$ cat src/rtl/pc_fetch_unit_pkg.sv
// Shared fetch-stage definitions: bus widths, PC step, null-word encoding and
// the fetch state encoding.
package pc_fetch_unit_pkg;

  localparam int unsigned ADDR_W  = 8;
  localparam int unsigned DATA_W  = 32;
  localparam int unsigned PC_STEP = 4;

  // The ROM returns this word past the end of the program; fetch stops on it.
  localparam logic [DATA_W-1:0] INST_NOP_NULL = 32'h0000_0000;

  typedef enum logic {
    RUN  = 1'b0,
    HALT = 1'b1
  } fetch_state_t;

endpackage

$ cat src/rtl/pc_fetch_unit_pc_reg.sv
// Program counter register with +PC_STEP incrementer and redirect mux.
// Redirect targets are forced to word alignment (low two bits cleared).
// Ports:
//   clk, rst_n   clock, async active-low reset (PC <- RESET_PC)
//   advance_i    step the PC by PC_STEP (modulo 2^ADDR_W)
//   redirect_i   load the aligned target (wins over advance_i)
//   target_i     redirect byte address
//   pc_o         current PC
module pc_fetch_unit_pc_reg #(
  parameter int unsigned      ADDR_W   = pc_fetch_unit_pkg::ADDR_W,
  parameter logic [ADDR_W-1:0] RESET_PC = '0
) (
  input  logic              clk,
  input  logic              rst_n,
  input  logic              advance_i,
  input  logic              redirect_i,
  input  logic [ADDR_W-1:0] target_i,
  output logic [ADDR_W-1:0] pc_o
);
  import pc_fetch_unit_pkg::*;

  localparam logic [ADDR_W-1:0] ALIGN_MASK = ~ADDR_W'(3);

  logic [ADDR_W-1:0] pc_d, pc_q;

  // Next PC: redirect > advance > hold
  always_comb begin
    pc_d = pc_q;
    if (redirect_i) begin
      pc_d = target_i & ALIGN_MASK;
    end else if (advance_i) begin
      pc_d = pc_q + ADDR_W'(PC_STEP);
    end
  end

  always_ff @(posedge clk or negedge rst_n) begin
    if (!rst_n) pc_q <= RESET_PC;
    else        pc_q <= pc_d;
  end

  assign pc_o = pc_q;

endmodule

$ cat src/rtl/pc_fetch_unit.sv
// Instruction-fetch stage: drives the ROM address from the PC, captures the
// returned word into an IF/ID register with valid/ready, applies branch
// redirects and halts on the ROM's null word.
// Optional macro BR_MISALIGN_TRAP_EN: adds misalign_o; a branch to a
// non-word-aligned target traps into HALT instead of redirecting.
// Ports:
//   clk, rst_n              clock, async active-low reset
//   imem_addr_o/imem_data_i ROM address (the PC) / combinational read data
//   br_taken_i/br_target_i  redirect request / byte target
//   inst_o, pc_o, valid_o   IF/ID register, handshaked with ready_i
//   halt_o                  fetch stopped on a null word
//   misalign_o              (macro only) misaligned branch trapped
module pc_fetch_unit #(
  parameter int unsigned       ADDR_W   = pc_fetch_unit_pkg::ADDR_W,
  parameter int unsigned       DATA_W   = pc_fetch_unit_pkg::DATA_W,
  parameter logic [ADDR_W-1:0] RESET_PC = 8'h00
) (
  input  logic              clk,
  input  logic              rst_n,
  output logic [ADDR_W-1:0] imem_addr_o,
  input  logic [DATA_W-1:0] imem_data_i,
  input  logic              br_taken_i,
  input  logic [ADDR_W-1:0] br_target_i,
  output logic [DATA_W-1:0] inst_o,
  output logic [ADDR_W-1:0] pc_o,
  output logic              valid_o,
  input  logic              ready_i,
  output logic              halt_o
`ifdef BR_MISALIGN_TRAP_EN
  ,
  output logic              misalign_o
`endif
);
  import pc_fetch_unit_pkg::*;

  fetch_state_t      state_d, state_q;
  logic [DATA_W-1:0] inst_d, inst_q;
  logic [ADDR_W-1:0] pc_out_d, pc_out_q;
  logic              valid_d, valid_q;
  logic              halt_d, halt_q;
  logic [ADDR_W-1:0] pc_c;
  logic              load_c;
  logic              advance_c;
  logic              redirect_c;
`ifdef BR_MISALIGN_TRAP_EN
  logic              misalign_d, misalign_q;
`endif

  pc_fetch_unit_pc_reg #(
    .ADDR_W   (ADDR_W),
    .RESET_PC (RESET_PC)
  ) u_pc_reg (
    .clk        (clk),
    .rst_n      (rst_n),
    .advance_i  (advance_c),
    .redirect_i (redirect_c),
    .target_i   (br_target_i),
    .pc_o       (pc_c)
  );

  // Output register is free when empty or being drained this cycle
  assign load_c = !valid_q || ready_i;

  // Next-state / IF/ID capture: branch > stall > null-word halt > advance
  always_comb begin
    state_d    = state_q;
    inst_d     = inst_q;
    pc_out_d   = pc_out_q;
    valid_d    = valid_q;
    halt_d     = halt_q;
    advance_c  = 1'b0;
    redirect_c = 1'b0;
`ifdef BR_MISALIGN_TRAP_EN
    misalign_d = misalign_q;
`endif
    if (br_taken_i) begin
`ifdef BR_MISALIGN_TRAP_EN
      if (br_target_i[1:0] != 2'b00) begin
        // Trap: PC keeps its value, fetch parks in HALT
        misalign_d = 1'b1;
        state_d    = HALT;
        halt_d     = 1'b1;
        valid_d    = 1'b0;
      end else begin
        misalign_d = 1'b0;
        redirect_c = 1'b1;
        state_d    = RUN;
        halt_d     = 1'b0;
        valid_d    = 1'b0;
      end
`else
      redirect_c = 1'b1;
      state_d    = RUN;
      halt_d     = 1'b0;
      valid_d    = 1'b0;
`endif
    end else if (state_q == RUN) begin
      if (load_c) begin
        if (imem_data_i == DATA_W'(INST_NOP_NULL)) begin
          state_d = HALT;
          halt_d  = 1'b1;
          valid_d = 1'b0;
        end else begin
          inst_d    = imem_data_i;
          pc_out_d  = pc_c;
          valid_d   = 1'b1;
          advance_c = 1'b1;
        end
      end
    end else begin
      // HALT: drain any word still held, capture nothing new
      valid_d = valid_q && !ready_i;
    end
  end

  always_ff @(posedge clk or negedge rst_n) begin
    if (!rst_n) begin
      state_q    <= RUN;
      inst_q     <= '0;
      pc_out_q   <= '0;
      valid_q    <= 1'b0;
      halt_q     <= 1'b0;
`ifdef BR_MISALIGN_TRAP_EN
      misalign_q <= 1'b0;
`endif
    end else begin
      state_q    <= state_d;
      inst_q     <= inst_d;
      pc_out_q   <= pc_out_d;
      valid_q    <= valid_d;
      halt_q     <= halt_d;
`ifdef BR_MISALIGN_TRAP_EN
      misalign_q <= misalign_d;
`endif
    end
  end

  assign imem_addr_o = pc_c;
  assign inst_o      = inst_q;
  assign pc_o        = pc_out_q;
  assign valid_o     = valid_q;
  assign halt_o      = halt_q;
`ifdef BR_MISALIGN_TRAP_EN
  assign misalign_o  = misalign_q;
`endif

endmodule

$ cat config.mk
export PLATFORM = ihp-sg13g2
export DESIGN_NAME = pc_fetch_unit
export DESIGN_NICKNAME = d
export VERILOG_FILES = /design/src/rtl/pc_fetch_unit_pkg.sv /design/src/rtl/pc_fetch_unit_pc_reg.sv /design/src/rtl/pc_fetch_unit.sv
export SDC_FILE = /design/constraint.sdc
export NUM_CORES = 1
export LEC_CHECK = 0
export BUFFER_PORTS_ARGS = -buffer_cell sg13g2_buf_2
export CORE_UTILIZATION = 50
export CTS_CLUSTER_SIZE = 7
export DETAILED_ROUTE_END_ITERATION = 8
export PLACE_DENSITY = 0.83
export SLEW_MARGIN = 0
export SYNTH_ARGS = -nofsm -noshare
export SYNTH_HDL_FRONTEND = slang
export SYNTH_SLANG_ARGS = --single-unit
export TNS_END_PERCENT = 10
$ cat constraint.sdc
create_clock -name clk -period 2.4 [get_ports clk]
set_input_delay 0.36 -clock clk [delete_from_list [all_inputs] [get_ports clk]]
set_output_delay 0.36 -clock clk [all_outputs]
set_load 0.01 [all_outputs]
==> impl_metrics.env, run 1 <==
export IMPL_start_kind="input pin"
export IMPL_synth_seq_area_share_pct=62.2
export IMPL_required_ps=2510
export IMPL_hold_buffers=0
export IMPL_r2r_start="valid_o"
export IMPL_totalPowerFinal_w=0.00177
export IMPL_final_util_pct=64.6
export IMPL_drt_initial_drc_count=65
export IMPL_post_route_cells_drive_above_1_share_pct=37.8
export IMPL_grt_pass1_wl_um=10800
export IMPL_wl_per_cell_um=28.3
export IMPL_slew_viol_final=0
export IMPL_drt_pass1_iterations=4
export IMPL_wl_um=7200
export IMPL_synth_top_area_cell="dfrbpq_1"
export IMPL_die_h_um=121
export IMPL_boundaryPins=94
export IMPL_holdCritStartpoint="halt_o"
export IMPL_p_leak_nw=188
export IMPL_cp_end_kind="flip-flop"
export IMPL_cp_max_fo=8
export IMPL_cts_setup_buffers=0
export IMPL_pre_cts_slack_ps=495
export IMPL_fin_nets=299
export IMPL_cts_inserted_buffers=9
export IMPL_via_per_inst=5.65
export IMPL_min_period_over_period_pct=69.4
export IMPL_max_freq_mhz=601
export IMPL_layout_min_cycle_time_ps=1660
export IMPL_grt_overflow_total=0
export IMPL_ant_nets=0
export IMPL_dp_hpwl_um=5930
export IMPL_cts_resized=0
export IMPL_ir_drop_v=0.00262
export IMPL_critPathArrivalTime_ps=1780
export IMPL_start_util_pct=52.1
export IMPL_synth_most_common_cell="dfrbpq_1"
export IMPL_report_final_setup_viol=0
export IMPL_tightest_slew_ps=332
export IMPL_grt_pass1_vias=1632
export IMPL_max_cap_viol_count=0
export IMPL_clk_latency_ps=230
export IMPL_die_w_um=121
export IMPL_yosysWarnings=1
export IMPL_fin_setup_tns_ps=0
export IMPL_vias=1434
export IMPL_syn_area_um2=3700
export IMPL_rows=22
export IMPL_synth_top_area_share_pct=62.2
export IMPL_startpoint="imem_data_i[27]"
export IMPL_synth_flop_cell="dfrbpq_1"
export IMPL_gp_congestion=0.510
export IMPL_path_clk_slew_ps=40
export IMPL_drc_errors=0
export IMPL_n_fill_cell=352
export IMPL_finalHoldViolations=0
export IMPL_track_usage_pct=6.97
export IMPL_grt_max_degree=9
export IMPL_ctsRootBufferMaster="buf_4"
export IMPL_outcome="completed"
export IMPL_crit_type="input pin to flip-flop"
export IMPL_syn_avg_cell_area_um2=25.0
export IMPL_netlist_instances=148
export IMPL_taps=0
export IMPL_grt_setup_unrepaired="no"
export IMPL_portBuffers=87
export IMPL_synth_cell_types=22
export IMPL_synth_common_cells="47 x dfrbpq_1, 41 x mux2_1, 9 x nor4_1, 8 x o21ai_1, 6 x nor2_1"
export IMPL_clockBufferDepth=2
export IMPL_p_per_area_nw_per_um2=386
export IMPL_layout_setup_ws_ps=735
export IMPL_dieArea_um2=14700
export IMPL_synth_seq_cells=47
export IMPL_syn2layout_area_growth_pct=24.1
export IMPL_hold_path_depth=2
export IMPL_hold_class="flip-flop to flip-flop"
export IMPL_clkSinkCount=47
export IMPL_antenna_found_initial=0
export IMPL_slew_headroom_pct=86.8
export IMPL_tritoncts="built"
export IMPL_worst_r2r_path_depth=6
export IMPL_core_area_um2=7110
export IMPL_synth_area_top_cells="dfrbpq_1 62%, mux2_1 20%, nor4_1 2.6%"
export IMPL_final_setup_skew_ps=4.12
export IMPL_cts_max_level=3
export IMPL_drv_fanout=0
export IMPL_antenna_cells=0
-- cell type report --
type | count | area [µm²] | share of cell area (%)
tie cells | 4 | 29.0 | 0.632
inverters | 2 | 10.9 | 0.237
clock buffers | 9 | 131 | 2.84
repair buffers | 102 | 898 | 19.6
clock inverters | 1 | 5.44 | 0.119
multi-input cells | 89 | 1220 | 26.5
flip-flops and latches | 47 | 2300 | 50.1
-- layer usage --
layer   up-vias  wire length (µm)  global-route usage (%)
Metal1      775                 -                       -
Metal4        0                33                       0
Metal2      649              3710                    17.2
Metal3       10              3450                    11.4
Metal5        -                 0                       0
-- worst max-delay path: stages --
cell,delay (ps)
buf_2,60
nor4_1,230
nand4_1,310
o21ai_1,220
nor2_1,200
buf_1,220
mux2_1,180
-- sequential cells by signal, summed over array words and instances (netlist names) --
name           flops
u_pc_reg.pc_o      6
inst_o            32
valid_o            1
state_q            1
halt_o             1
pc_o               6
-- where the power goes --
group | switching, W | total (W) | internal, W
clock network | 0.000155 | 0.000293 | 0.000139
registers | 0.0000409 | 0.00122 | 0.00118
logic | 0.000116 | 0.000263 | 0.000147
-- path summary, 6_finish.rpt --
| check | endpoint | slack, ps |
|---|---|---|
| worst max-delay path | inst_o[26] | 740 |
| worst min-delay path | halt_o | 290 |
| worst max register to register | inst_o[30] | 1000 |
| worst min register to register | halt_o | 290 |
| max in group asynchronous | inst_o[0] | 1530 |
| min in group asynchronous | inst_o[23] | 350 |
-- layout by cell type, fill, tap and decap left out, drive strengths merged, types with 2 or more instances in the layout --
cell type	count
tielo	4
nor2	6
o21ai	8
a21oi	2
nand3	2
buf	111
xnor2	4
inv	3
nand2b	3
dfrbpq	47
nor2b	4
nor4	9
nand2	3
mux2	41
nor3	2
nand4	2
-- cells by family (layout without fill, tap and decap cells) --
logic type                after synthesis  count (layout)  synth area share (%)
AOI/OAI and AO/OA                      11              11                  2.74
xor gates and xnor gates                4               4                  1.57
buffers and inverters                  11             114                  4.75
DFF                                    47              47                  62.2
muxes                                  41              41                  20.1
other                                   1               4                 0.196
and+or+nand+nor                        33              33                  8.43
-- stage by stage --
step           cells  hold WS [ps]  instance area [µm²]
6_report         254           289                 4590
4_1_cts          254           281                 4590
3_3_place_gp     244           288                 4460
3_5_place_dp     244           274                 4460
2_1_floorplan    151           287                 3720
5_1_grt          254           269                 4590
No activity file was read; power rests on OpenSTA's default activity.
==> inputs of run 2 (changes only) <==
ABC_AREA = 1   (was default)
CORE_UTILIZATION = 45   (was 50)
PLACE_DENSITY = 0.77   (was 0.83)
clock period = 1.5 ns   (was 2.4 ns; I/O delays follow)
==> run 2 against run 1 <==
  * Synthesized area increased by 14%
  * Worst setup slack got worse by 380 ps
  * Total power increased by 61%
  * Via count increased by 32%
  * Critical path depth increased by 5
  * Final cell count increased by 48%
  * Largest cell class unchanged
==> impl_metrics.env, run 2 <==
export IMPL_outcome="completed"
export IMPL_synth_common_cells="68 x nand2_1, 47 x dfrbpq_1, 44 x inv_1, 44 x o21ai_1, 15 x nor2_2"
export IMPL_syn_avg_cell_area_um2=15.8
export IMPL_cts_max_level=3
export IMPL_crit_path_frequent_cell="buf_2"
export IMPL_start_util_pct=46.4
export IMPL_cp_end_kind="flip-flop"
export IMPL_slew_headroom_pct=90.3
export IMPL_wl_metal2_um=4540
export IMPL_synth_cell_types=19
export IMPL_slew_viol_final=0
export IMPL_cts_inserted_buffers=9
export IMPL_wl_per_cell_um=22.0
export IMPL_post_route_cells_drive_above_1_share_pct=33.5
export IMPL_grt_pass1_wl_um=12600
export IMPL_start_kind="input pin"
export IMPL_drt_initial_drc_count=109
export IMPL_seqPwrFrac_pct=68.4
export IMPL_clk_latency_ps=230
export IMPL_totalPowerFinal_w=0.00285
export IMPL_clkSinkCount=47
export IMPL_final_setup_skew_ps=6.69
export IMPL_finalHoldViolations=0
export IMPL_syn2layout_area_growth_pct=20.6
export IMPL_track_usage_pct=6.62
export IMPL_synth_flop_cell="dfrbpq_1"
export IMPL_fin_area_um2=5070
export IMPL_sw_frac_of_total_pct=19.3
export IMPL_dp_hpwl_um=6890
export IMPL_core_area_um2=9070
export IMPL_die_h_um=132
export IMPL_p_leak_nw=274
export IMPL_path_clk_slew_ps=50
export IMPL_taps=0
export IMPL_dieArea_um2=17300
export IMPL_largest_register_ffs=32
export IMPL_drc_errors=0
export IMPL_ir_drop_v=0.00688
export IMPL_crit_path_top_delay_cell="buf_2"
export IMPL_critPathArrivalTime_ps=1240
export IMPL_ant_nets=0
export IMPL_wl_um=8280
export IMPL_cts_resized=0
export IMPL_hold_ws_ps=178
export IMPL_grt_max_degree=9
export IMPL_final_common_cell="buf_2"
export IMPL_yosysWarnings=1
export IMPL_gp_congestion=0.525
export IMPL_grt_pass1_vias=1918
export IMPL_synth_area_top_cells="dfrbpq_1 55%, nand2_1 12%, o21ai_1 9.5%"
export IMPL_cts_setup_buffers=0
export IMPL_synth_seq_cells=47
export IMPL_p_per_area_nw_per_um2=562
export IMPL_grt_setup_unrepaired="no"
export IMPL_tritoncts="built"
export IMPL_clockPowerShare_pct=16.9
export IMPL_report_final_setup_viol=0
export IMPL_max_freq_mhz=875
export IMPL_layout_min_cycle_time_ps=1140
export IMPL_synth_top_area_share_pct=54.7
export IMPL_portBuffers=87
export IMPL_die_w_um=132
export IMPL_wl_metal4_um=152
export IMPL_placed_area_um2=4940
export IMPL_required_ps=1600
export IMPL_combPwrFrac_pct=14.7
export IMPL_final_cell_mix="94 x buf_2, 68 x nand2_1, 47 x dfrbpq_1"
export IMPL_crit_type="input pin to flip-flop"
export IMPL_tightest_slew_ps=244
export IMPL_dr_wl_metal3_um=3590
export IMPL_internal_power_w=0.00230
export IMPL_antenna_cells=0
export IMPL_max_cap_viol_count=0
export IMPL_vias=1891
export IMPL_boundaryPins=94
export IMPL_grt_overflow_total=0
export IMPL_min_period_over_period_pct=76.2
export IMPL_antenna_found_initial=0
export IMPL_syn_area_um2=4210
export IMPL_path_cells="buf_2 > nor2_2 > nand2_1 > nor2_1 > nand2_2 > nor2_2 > nor2b_2 > nand2_2 > buf_2 > buf_2 > nand2_1 > o21ai_1"
export IMPL_power_switching_w=0.000552
export IMPL_clockBufferDepth=2
export IMPL_drt_pass1_iterations=4
export IMPL_drv_fanout=0
export IMPL_netlist_instances=266
export IMPL_synth_seq_area_share_pct=54.7
export IMPL_cp_max_fo=8
export IMPL_slowest_delay_ps=150
export IMPL_synth_top_area_cell="dfrbpq_1"
export IMPL_fin_nets=421
export IMPL_via_per_inst=5.03
export IMPL_rows=25
export IMPL_hold_class="input pin to flip-flop"
export IMPL_ctsRootBufferMaster="buf_4"
export IMPL_hold_buffers=0
export IMPL_fin_setup_tns_ps=0
export IMPL_synth_most_common_cell="nand2_1"
run 2: changes by cell type in the layout (fill, tap and decap cells not counted), moves of 5 or more:
| cell | previous run | this run |
|---|---|---|
| buf_2 | 87 | 94 |
| inv_1 | 3 | 45 |
| mux2_1 | 41 | 0 |
| nand2_1 | 3 | 68 |
| nand2_2 | 0 | 5 |
| nand3_1 | 2 | 11 |
| nor2_2 | 0 | 15 |
| nor4_1 | 9 | 0 |
| o21ai_1 | 8 | 44 |
run 2: metal layers:
layer	part of all wire, %	vias to the layer above	GRT usage, %
Metal5	0	-	0
Metal4	1.8	0	0
Metal3	43	28	10.2
Metal2	55	796	17.2
Metal1	-	1067	-
run 2: kinds of logic (layout without fill, tap and decap cells):
family	after synthesis	after routing	synth area share, %
and+or+nand+nor	111	111	21.6
other	1	4	0.172
DFF	47	47	54.7
buffers and inverters	59	166	13.0
AOI/OAI and AO/OA	48	48	10.5
run 2: metrics by stage:
step	utilization, %	setup WS [ps]	instances
2_1_floorplan	-	509	269
3_3_place_gp	54.4	169	366
3_5_place_dp	54.4	120	366
4_1_cts	55.9	358	376
5_1_grt	55.9	269	376
6_report	55.9	357	376
run 2: worst paths after layout:
| path | start | end | slack, ps | cells after the start |
|---|---|---|---|---|
| worst min register to register | inst_o[30] | inst_o[30] | 290 | 2 |
| worst min-delay path | imem_data_i[27] | inst_o[27] | 180 | 3 |
| min in group asynchronous | rst_n | inst_o[28] | 240 | 1 |
| worst max register to register | valid_o | inst_o[21] | 470 | 7 |
| max in group asynchronous | rst_n | inst_o[22] | 800 | 3 |
| worst max-delay path | imem_data_i[6] | inst_o[21] | 360 | 12 |
run 2: power groups by stage:
stage	clock, W	sequential [W]	combinational [W]
floorplan	0	0.00200	0.000187
global placement	0	0.00197	0.000416
detailed placement	0	0.00197	0.000426
CTS	0.000503	0.00195	0.000428
global route	0.000547	0.00197	0.000468
finish	0.000482	0.00195	0.000419
run 2: final cells by class:
cell class                      instances  area (µm²)
Tie cell                                4        29.0
Timing Repair Buffer                  112        1020
Clock inverter                          1        5.44
Inverter                               44         240
Fill cell                             530        4000
Multi-Input combinational cell        159        1350
Clock buffer                            9         131
Sequential cell                        47        2300
run 2: worst max-delay path: cells and delay by family:
kind | cells | cell delay [ps]
buffers and inverters | 3 | 340
AND/OR/NAND/NOR | 8 | 610
AO/OA/AOI/OAI | 1 | 40
